==> src/rtl/mac8_pkg.sv <==
`default_nettype none
// ============================================================================
// mac8_pkg : shared types and widths for the mac8 sequencer slice
// Rev 1.0
// ============================================================================
package mac8_pkg;

  localparam int OP_W  = 8;
  localparam int ACC_W = 32;

  typedef enum logic [2:0] {
    IDLE  = 3'd0,
    CLEAR = 3'd1,
    RUN   = 3'd2,
    DRAIN = 3'd3,
    DONE  = 3'd4
  } state_e;

endpackage
`default_nettype wire

==> src/rtl/mac8_perf_cnt.sv <==
`default_nettype none
// ============================================================================
// mac8_perf_cnt : saturating event counter, cleared only by rst
// Rev 1.0
// ============================================================================
module mac8_perf_cnt #(
  parameter int WIDTH = 32
) (
  input  logic             clk,
  input  logic             rst,
  input  logic             inc,
  output logic [WIDTH-1:0] count
);

  logic [WIDTH-1:0] count_q, count_d;

  always_comb begin
    count_d = count_q;
    if (inc && (count_q != '1)) begin
      count_d = count_q + WIDTH'(1);
    end
  end

  always_ff @(posedge clk) begin
    if (rst) begin
      count_q <= '0;
    end else begin
      count_q <= count_d;
    end
  end

  assign count = count_q;

endmodule
`default_nettype wire

==> src/rtl/mac8_seq_ctrl.sv <==
`default_nettype none
// ============================================================================
// mac8_seq_ctrl : command/operand/result sequencer for one mac8 MAC unit.
// Optional performance counters enabled by MAC8_SEQ_CTRL_PERF_EN.
// Rev 1.0
// ============================================================================
module mac8_seq_ctrl
  import mac8_pkg::*;
#(
  parameter int LEN_W = 16
) (
  input  logic             clk,
  input  logic             rst,
  input  logic             cmd_valid,
  output logic             cmd_ready,
  input  logic [LEN_W-1:0] cmd_len,
  input  logic             op_valid,
  output logic             op_ready,
  input  logic [OP_W-1:0]  op_a,
  input  logic [OP_W-1:0]  op_b,
  output logic [OP_W-1:0]  mac_a,
  output logic [OP_W-1:0]  mac_b,
  output logic             mac_en,
  output logic             mac_clr,
  input  logic [ACC_W-1:0] mac_acc,
  output logic             res_valid,
  input  logic             res_ready,
  output logic [ACC_W-1:0] res_data,
  output logic             busy,
  output logic [31:0]      perf_beats,
  output logic [31:0]      perf_stalls,
  output logic [31:0]      perf_jobs
);

  state_e           state_q, state_d;
  logic [LEN_W-1:0] remaining_q, remaining_d;
  logic [ACC_W-1:0] res_data_q, res_data_d;

  always_ff @(posedge clk) begin
    if (rst) begin
      state_q     <= IDLE;
      remaining_q <= '0;
      res_data_q  <= '0;
    end else begin
      state_q     <= state_d;
      remaining_q <= remaining_d;
      res_data_q  <= res_data_d;
    end
  end

  // MAC operands are forced to zero outside RUN so the MAC's bypass gate stays shut.
  always_comb begin
    state_d     = state_q;
    remaining_d = remaining_q;
    res_data_d  = res_data_q;
    cmd_ready   = 1'b0;
    op_ready    = 1'b0;
    mac_en      = 1'b0;
    mac_clr     = 1'b0;
    mac_a       = '0;
    mac_b       = '0;
    res_valid   = 1'b0;
    unique case (state_q)
      IDLE: begin
        cmd_ready = 1'b1;
        if (cmd_valid) begin
          remaining_d = cmd_len;
          state_d     = CLEAR;
        end
      end
      CLEAR: begin
        mac_clr = 1'b1;
        state_d = (remaining_q != '0) ? RUN : DRAIN;
      end
      RUN: begin
        op_ready = 1'b1;
        mac_en   = op_valid;
        mac_a    = op_a;
        mac_b    = op_b;
        if (op_valid) begin
          remaining_d = remaining_q - LEN_W'(1);
          if (remaining_q == LEN_W'(1)) begin
            state_d = DRAIN;
          end
        end
      end
      DRAIN: begin
        res_data_d = mac_acc;
        state_d    = DONE;
      end
      DONE: begin
        res_valid = 1'b1;
        if (res_ready) begin
          state_d = IDLE;
        end
      end
      default: begin
        state_d = IDLE;
      end
    endcase
  end

  assign busy     = (state_q != IDLE);
  assign res_data = res_data_q;

`ifdef MAC8_SEQ_CTRL_PERF_EN
  logic beat_inc;
  logic stall_inc;
  logic job_inc;

  assign beat_inc  = (state_q == RUN) && op_valid;
  assign stall_inc = (state_q == RUN) && !op_valid;
  assign job_inc   = (state_q == DONE) && res_ready;

  mac8_perf_cnt #(.WIDTH(32)) u_cnt_beats (
    .clk   (clk),
    .rst   (rst),
    .inc   (beat_inc),
    .count (perf_beats)
  );

  mac8_perf_cnt #(.WIDTH(32)) u_cnt_stalls (
    .clk   (clk),
    .rst   (rst),
    .inc   (stall_inc),
    .count (perf_stalls)
  );

  mac8_perf_cnt #(.WIDTH(32)) u_cnt_jobs (
    .clk   (clk),
    .rst   (rst),
    .inc   (job_inc),
    .count (perf_jobs)
  );
`else
  assign perf_beats  = '0;
  assign perf_stalls = '0;
  assign perf_jobs   = '0;
`endif

endmodule
`default_nettype wire

==> config.mk <==
export PLATFORM = ihp-sg13g2
export DESIGN_NAME = mac8_seq_ctrl
export DESIGN_NICKNAME = d
export VERILOG_FILES = /design/src/rtl/mac8_pkg.sv /design/src/rtl/mac8_perf_cnt.sv /design/src/rtl/mac8_seq_ctrl.sv
export SDC_FILE = /design/constraint.sdc
export NUM_CORES = 1
export LEC_CHECK = 0
export BUFFER_PORTS_ARGS = -buffer_cell sg13g2_buf_2
export CAP_MARGIN = 20
export CORE_AREA = 35 35 175 178
export CTS_BUF_LIST = sg13g2_buf_4 sg13g2_buf_8
export DETAILED_ROUTE_END_ITERATION = 8
export DIE_AREA = 0 0 210 213
export PLACE_DENSITY = 0.61
export SYNTH_ARGS = -nofsm -noshare
export SYNTH_HDL_FRONTEND = slang
export SYNTH_SLANG_ARGS = --single-unit
==> constraint.sdc <==
create_clock -name clk -period 1.65 [get_ports clk]
set_input_delay 0.0825 -clock clk [delete_from_list [all_inputs] [get_ports clk]]
set_output_delay 0.0825 -clock clk [all_outputs]
set_load 0.02 [all_outputs]
==> results of run 1 <==
[logic make-up (layout without fill, tap and decap cells)]
logic type | Yosys count | count (layout)
and+or+nand+nor | 159 | 159
DFF | 51 | 51
AOI/OAI and AO/OA | 77 | 77
xor gates and xnor gates | 1 | 1
muxes | 7 | 7
buffers and inverters | 125 | 173
other | 2 | 147
[synth_stat cells (all sizes together)]
master and count:
nand4 2, or2 1, nor2b 5, or4 3, and3 3, a21o 2, and2 22, inv 7
nor4 8, a221oi 3, tiehi 1, or3 1, xnor2 1, nor2 21, nand2 72, nand3 3
mux2 7, o21ai 20, nand2b 5, dfrbpq 51, a22oi 6, a21oi 46, nand3b 3, nor3 10
tielo 1, buf 118
[per-layer routing]
layer,vias to the layer above,track usage (%),wire (um)
Metal1,1573,-,-
Metal2,1248,10.6,8400
Metal3,26,10.5,10000
Metal4,0,0,96
Metal5,-,0,0
[state kept, by name, summed over array words and instances (netlist names)]
register,cells
res_data,32
state_q,3
remaining_q,16
[final timing paths]
check	to	startpoint
worst min-delay path	remaining_q[13]$_SDFFE_PP0P_	rst
worst max-delay path	mac_a[6]	state_q[0]$_SDFFE_PP0P_
worst max register to register	remaining_q[13]$_SDFFE_PP0P_	remaining_q[0]$_SDFFE_PP0P_
worst min register to register	res_data[11]$_SDFFE_PP0P_	res_data[11]$_SDFFE_PP0P_
[metrics by stage]
step,instances,total power [uW]
global placement,601,3650
detailed placement,601,3670
CTS,615,4410
floorplan,567,3250
global route,615,4660
finish,615,4390
[power by group]
| group | internal [uW] | total (uW) | switching, uW |
|---|---|---|---|
| combinational | 579 | 1560 | 977 |
| clock | 411 | 721 | 309 |
| sequential | 1970 | 2120 | 145 |
[cell type report]
| class | count | area, um2 |
|---|---|---|
| fillers | 1283 | 12100 |
| inverters | 7 | 39.9 |
| clock buffers | 9 | 212 |
| flip-flops and latches | 51 | 2500 |
| multi-input cells | 244 | 2260 |
| tie cells | 147 | 1070 |
| repair buffers | 152 | 1320 |
| clock inverters | 5 | 27.2 |
==> impl_metrics.yaml, run 1 <==
cells_and_area:
  drive_gt1_share_pct: 22.9
  utilization_pct: 38.1
  antenna_cells: 0
  final_area_um2: 7430
  layout_common_cells: "122 x buf_2, 96 x tielo, 71 x nand2_1"
  area_delta_synth_final_pct: 29.3
  final_common_cell: "buf_2"
  fin_nets: 681
route:
  postRouteWirelength_um: 18500
  via_per_inst: 4.63
  num_vias: 2847
  routedWlPerCell_um: 30.1
  drt-initial-drc-count: 87
  ant_nets: 0
  firstDrtPassIters: 4
  drc_errors: 0
hold_path:
  hold_class: "input port to flip-flop"
  hold_depth: 2
floorplanning:
  start_util_pct: 29.4
  ios: 219
  fp-row-count: 37
  die_w_um: 210
  die-height_um: 213
  core_um2: 19500
  die_area_um2: 44700
  tap_cells: 0
clock_tree:
  clock_latency_ns: 0.17
  cts_root_buf: "buf_8"
  cts_sinks: 51
  clk_pin_slew_ns: 0.03
  tritoncts: "built"
  cts_hold_buffers: 0
  post-cts-setup-buffer-count: 0
  numCtsBuffers: 9
  h-tree-depth: 3
  post_cts_resized: 0
  clockBufferDepth: 2
timing:
  grt_setup_unrepaired: "false"
  slew_headroom_pct: 87.4
  slew_viol_final: 0
  drv_fanout: 0
  period_minus_slack_ns: 1.33
  setup_ws_ns: 0.320
  hold_viol: 0
  setup_viol: 0
  worst_hold_slack_ns: 0.0696
  timing.final.crit_share_pct: 80.6
  fin_setup_tns_ns: 0
  clock_skew_ns: 0.00346
  fmax_mhz: 752
  worstMarginPinSlew_ns: 0.316
synth:
  synthMuxAreaShare_pct: 2.27
  synth-compound-area-share_pct: 12.7
  synth_top_area_share_pct: 43.5
  yosysWarnings: 1
  synth-simple-area-share_pct: 24.1
  netlist_instances: 422
  yosysSeqAreaShare_pct: 43.5
  synthXorXnorAreaFrac_pct: 0.252
  synth_comb_area_leader: "simple AND/OR/NAND/NOR gates"
  synth.distinct_cells: 35
  synth_area_leader_cell: "dfrbpq_1"
  syn_area_per_cell_um2: 13.6
  netlist_area_um2: 5750
  ys_ff_latch: 51
  synthTopCellsByArea: "dfrbpq_1 43%, buf_1 14%, nand2_1 9.0%"
worst_setup_path:
  cp.arrival_ns: 1.25
  ff2ff_path_depth: 5
  crit_chain: "nor2_2, nand2_1, inv_2, buf_1, buf_1, and2_1, buf_2"
  worst-path-stages: 7
  cp-start-kind: "flip-flop"
  cp_slowest_cell: "dfrbpq_1"
  cp.required_ns: 1.57
  critPathBufInv: 4
  critPathCaptureType: "output port"
  cp_top_family: "buffers and inverters"
  cp_max_fo: 8
  cp_common_cell: "buf_1"
  critPathKind: "flip-flop to output port"
  slowest_delay_ns: 0.23
  r2r_slack_ns: 0.44
placed_design:
  hpwl_um: 16400
  pre_cts_ws_ns: 0.412
  dpl_cell_area_um2: 7190
  io_buffers: 122
  gp_congestion: 0.596
power_and_ir_drop:
  leakagePower_uw: 0.779
  peakVddDrop_v: 0.0113
  power.density_nw_per_um2: 591
global_route:
  track_usage_pct: 5.29
  grt-ovfl-total: 0
  grt_pass1_wl_um: 25300
  grt_max_degree: 9
  grt_antenna_before_repair: 0
  grt_pass1_vias: 3083
outcome:
  status: "finished, final reports clean"
job:
  drv_cap: 0
(Power assumes the default switching activity.)
==> inputs of run 2 (changes only) <==
Settings changed: PLACE_DENSITY 0.61 to 0.63.
Clock period 1.65 ns to 1.1 ns, I/O delays scaled along.
==> run 2 against run 1 <==
Effect of this change:
- clock power up 54%
- global-route usage grew 0.20 points
- first-iteration DRC count increased by 48%
- total power increased by 66%
- largest cell class unchanged
- setup slack worse by 0.31 ns
==> impl_metrics.yaml, run 2 (synthesized netlist as in run 1, its figures left out) <==
timing:
  fmax_mhz: 921
  fin_setup_tns_ns: 0
  worstMarginPinSlew_ns: 0.214
  setup_viol: 0
  hold_viol: 0
  setup_ws_ns: 0.0137
  slew_viol_final: 0
  period_minus_slack_ns: 1.09
  timing.final.crit_share_pct: 98.8
  clock_skew_ns: 0.00258
  drv_fanout: 0
  grt_setup_unrepaired: "true"
  slew_headroom_pct: 91.5
cells_and_area:
  final_area_um2: 7970
  fin_nets: 722
  layout_common_cells: "138 x buf_2, 96 x tielo, 68 x nand2_1"
  final_common_cell: "buf_2"
  drive_gt1_share_pct: 28.8
  antenna_cells: 0
  largest_reg_flops: 32
  fin_cells: 656
  area_delta_synth_final_pct: 38.6
  utilization_pct: 40.8
worst_setup_path:
  critPathLaunch: "remaining_q[4]$_SDFFE_PP0P_"
  ff2ff_path_depth: 8
  crit_chain: "nor4_2, buf_2, buf_1, nand2_2, buf_2, a21oi_2, or3_1, o21ai_1"
  critPathKind: "flip-flop to flip-flop"
  worst-path-stages: 8
  slowest_delay_ns: 0.19
  cp.arrival_ns: 1.14
  cp_max_fo: 4
  critPathBufInv: 3
  cp-start-kind: "flip-flop"
  cp-endpoint: "remaining_q[8]$_SDFFE_PP0P_"
  critPathCaptureType: "flip-flop"
  r2r-end: "remaining_q[8]$_SDFFE_PP0P_"
  cp_top_family: "simple AND/OR/NAND/NOR gates"
  cp_slowest_cell: "dfrbpq_2"
  cp_common_cell: "buf_2"
  reg2reg_from: "remaining_q[4]$_SDFFE_PP0P_"
  cp.required_ns: 1.16
  r2r_slack_ns: 0.01
global_route:
  grt_pass1_vias: 3233
  track_usage_pct: 5.49
  grt_max_degree: 9
  grt_antenna_before_repair: 0
  grt_pass1_wl_um: 26300
  grt-ovfl-total: 0
floorplanning:
  die_w_um: 210
  die-height_um: 213
  fp-row-count: 37
  tap_cells: 0
  ios: 219
  core_um2: 19500
  start_util_pct: 29.4
  die_area_um2: 44700
job:
  drv_cap: 0
route:
  ant_nets: 0
  via_per_inst: 4.64
  drc_errors: 0
  num_vias: 3044
  routedWlPerCell_um: 29.3
  drt-initial-drc-count: 129
  postRouteWirelength_um: 19200
  firstDrtPassIters: 4
hold_path:
  hp-start: "mac_acc[27]"
  hold_class: "input port to flip-flop"
clock_tree:
  cts_sinks: 51
  numCtsBuffers: 9
  clockBufferDepth: 2
  tritoncts: "built"
  cts_hold_buffers: 0
  clk_pin_slew_ns: 0.03
  clock_latency_ns: 0.18
  h-tree-depth: 3
  cts_root_buf: "buf_8"
power_and_ir_drop:
  power.density_nw_per_um2: 914
  peakVddDrop_v: 0.0194
  leakagePower_uw: 0.756
placed_design:
  pre_cts_ws_ns: -0.0118
  dpl_cell_area_um2: 7450
  place_inst: 626
  io_buffers: 122
  hpwl_um: 16800
  gp_congestion: 0.620
outcome:
  status: "finished, final reports clean"
## run 2: changes by cell type in the layout (fill, tap and decap cells not counted), moves of 4 or more
cell,previous run,this run
dfrbpq_2,0,7
dfrbpq_1,51,44
buf_2,122,138
nor2_1,20,16
buf_4,0,6
buf_1,30,44
nor2_2,1,5
buf_8,9,14
## run 2: timing repair
item	4_1_cts	5_1_grt
pin swaps	5	15
resized for setup	10	27
endpoints found under the setup margin	20	42
setup buffers	4	12
## run 2: how the worst min path moves through the flow
stage	endpoint	slack, ns	cells past startpoint
2_1_floorplan	res_data[0]$_SDFFE_PP0P_	0.16	2
3_3_place_gp	res_data[0]$_SDFFE_PP0P_	0.23	3
3_5_place_dp	res_data[27]$_SDFFE_PP0P_	0.23	3
4_1_cts	res_data[27]$_SDFFE_PP0P_	0.04	3
5_1_grt	res_data[14]$_SDFFE_PP0P_	0.03	3
6_report	res_data[27]$_SDFFE_PP0P_	0.05	3
## run 2: cell type report
type,instances,area [um2]
fill,1255,11600
sequential,51,2510
multi-input combinational,244,2330
timing repair buffer,193,1780
tie,147,1070
clock buffer,9,212
inverter,7,45.4
clock inverter,5,27.2
## run 2: worst min-delay path, stage by stage
cell and delay [ns]:
buf_2 0.06, nand2_1 0.03, a21oi_1 0.05
## run 2: per-layer routing
| layer | GRT usage [%] | routed length [um] |
|---|---|---|
| Metal2 | 11.3 | 8780 |
| Metal5 | 0 | 0 |
| Metal4 | 0 | 161 |
| Metal3 | 10.7 | 10300 |
## run 2: power breakdown
| group | switching, uW | total (uW) | internal, uW |
|---|---|---|---|
| clock | 488 | 1110 | 616 |
| combinational | 1720 | 3030 | 1320 |
| sequential | 171 | 3140 | 2970 |
## run 2: stage by stage
stage	power [uW]	hold slack [ns]
2_1_floorplan	4880	0.156
3_3_place_gp	5700	0.227
3_5_place_dp	5770	0.230
4_1_cts	7050	0.0350
5_1_grt	7700	0.0339
6_report	7280	0.0482
==> inputs of run 3 (changes only) <==
Settings changed: PLACE_DENSITY 0.63 to 0.61.
Clock period 1.1 ns to 1 ns, I/O delays scaled along.
==> run 3 against run 2 <==
Effect of this change:
- the flow now finishes with violations (setup timing)
- first-iteration DRC count grew 23%
- final cell count grew 3.5%
- via count up 3.8%
- critical endpoint is now remaining_q[14]$_SDFFE_PP0P_
==> impl_metrics.yaml, run 3 (synthesized netlist as in run 1, its figures left out) <==
route:
  postRouteWirelength_um: 19900
  drc_errors: 0
  num_vias: 3159
  ant_nets: 0
  wl_metal3_um: 10700
  drt-initial-drc-count: 159
  via_per_inst: 4.65
  routedWlPerCell_um: 29.3
  metal2Wirelength_um: 8880
  wl_metal4_um: 307
  firstDrtPassIters: 4
placed_design:
  io_buffers: 122
  place_inst: 639
  pre_cts_ws_ns: -0.0947
  hpwl_um: 16900
  gp_congestion: 0.629
clock_tree:
  clockBufferDepth: 2
  cts_root_buf: "buf_8"
  numCtsBuffers: 9
  cts_sinks: 51
  h-tree-depth: 3
  clock_latency_ns: 0.18
  tritoncts: "built"
  clk_pin_slew_ns: 0.03
cells_and_area:
  fin_cells: 679
  antenna_cells: 0
  fill_cells: 1224
  regArea_um2: 2510
  layout_common_cells: "121 x buf_2, 96 x tielo, 69 x nand2_1"
  drive_gt1_share_pct: 30.3
  largest_reg_flops: 32
  area_delta_synth_final_pct: 50.8
  utilization_pct: 44.4
  multiInputGateArea_um2: 2360
  final_common_cell: "buf_2"
  fin_nets: 743
power_and_ir_drop:
  peakVddDrop_v: 0.0192
  leakagePower_uw: 0.731
  power.density_nw_per_um2: 1030
worst_setup_path:
  cp_max_fo: 5
  critPathKind: "flip-flop to flip-flop"
  cp.arrival_ns: 1.15
  r2r_slack_ns: -0.09
  ff2ff_path_depth: 8
  critPathCaptureType: "flip-flop"
  cp.required_ns: 1.07
  critPathLaunch: "remaining_q[5]$_SDFFE_PP0P_"
  cp-start-kind: "flip-flop"
  reg2reg_from: "remaining_q[5]$_SDFFE_PP0P_"
timing:
  grt_setup_unrepaired: "true"
  setup_viol: 18
  slew_headroom_pct: 91.4
  worstMarginPinSlew_ns: 0.216
  fmax_mhz: 919
  timing.final.crit_share_pct: 109
  clock_skew_ns: 0.00470
  hold_viol: 0
  period_minus_slack_ns: 1.09
  drv_fanout: 0
  setup_ws_ns: -0.0883
  slew_viol_final: 0
hold_path:
  hold_class: "input port to flip-flop"
  hold_depth: 3
  hp-start: "mac_acc[3]"
floorplanning:
  ios: 219
  die-height_um: 213
  start_util_pct: 29.4
  core_um2: 19500
  die_w_um: 210
  die_area_um2: 44700
  fp-row-count: 37
  tap_cells: 0
global_route:
  grt_max_degree: 9
  grt_pass1_vias: 3403
  grt_antenna_before_repair: 0
  grt_pass1_wl_um: 27300
  track_usage_pct: 5.68
  grt-ovfl-total: 0
job:
  drv_cap: 0
outcome:
  status: "finished, violations left"
  violations: "setup timing"
run 3: where the power goes:
group          internal (uW)  switching, uW
logic                   2160           2100
registers               3270            140
clock network            684            543
run 3: path summary, 6_finish.rpt:
path | endpoint
hold / removal | res_data[3]$_SDFFE_PP0P_
hold reg to reg | res_data[29]$_SDFFE_PP0P_
setup / recovery | remaining_q[14]$_SDFFE_PP0P_
setup reg to reg | remaining_q[14]$_SDFFE_PP0P_
run 3: per-layer routing:
layer	share of wire, %	global-route usage, %	up-vias
Metal1	-	-	1705
Metal2	45	11.4	1382
Metal3	54	11.3	72
Metal4	1.5	0.00972	0
Metal5	0	0	-
run 3: area by class of cell:
cell class	instances	share of cell area (%)
Sequential cell	51	29.0
Timing Repair Buffer	214	28.0
Multi-Input combinational cell	244	27.2
Tie cell	147	12.3
Clock buffer	9	2.45
Inverter	7	0.544
Clock inverter	7	0.440
run 3: worst max-delay path: stages (launching register included):
cell and delay (ns):
dfrbpq_2 0.18, nor4_2 0.14, buf_2 0.13, nand4_1 0.12, buf_2 0.15, buf_1 0.08
a21o_1 0.10, nand3b_1 0.04, o21ai_1 0.04
run 3: stage by stage:
| step | power [uW] | TNS, ns | area, um2 | hold slack, ns |
|---|---|---|---|---|
| CTS | 8240 | -0.228 | 8150 | 0.0274 |
| global route | 9420 | -3.63 | 8670 | 0.0228 |
| finish | 8900 | -0.518 | 8670 | 0.0390 |
| global placement | 6460 | -0.756 | 7600 | 0.219 |
| detailed placement | 6500 | -1.21 | 7600 | 0.225 |
| floorplan | 5450 | -0.0161 | 6850 | 0.151 |
run 3: repair_timing:
item,CTS,global route
hold buffers,0,0
resized for setup,28,53
hold endpoints to repair,0,0
gates cloned,0,0
endpoints found under the setup margin,62,63
pin swaps,17,32
setup buffers,14,11
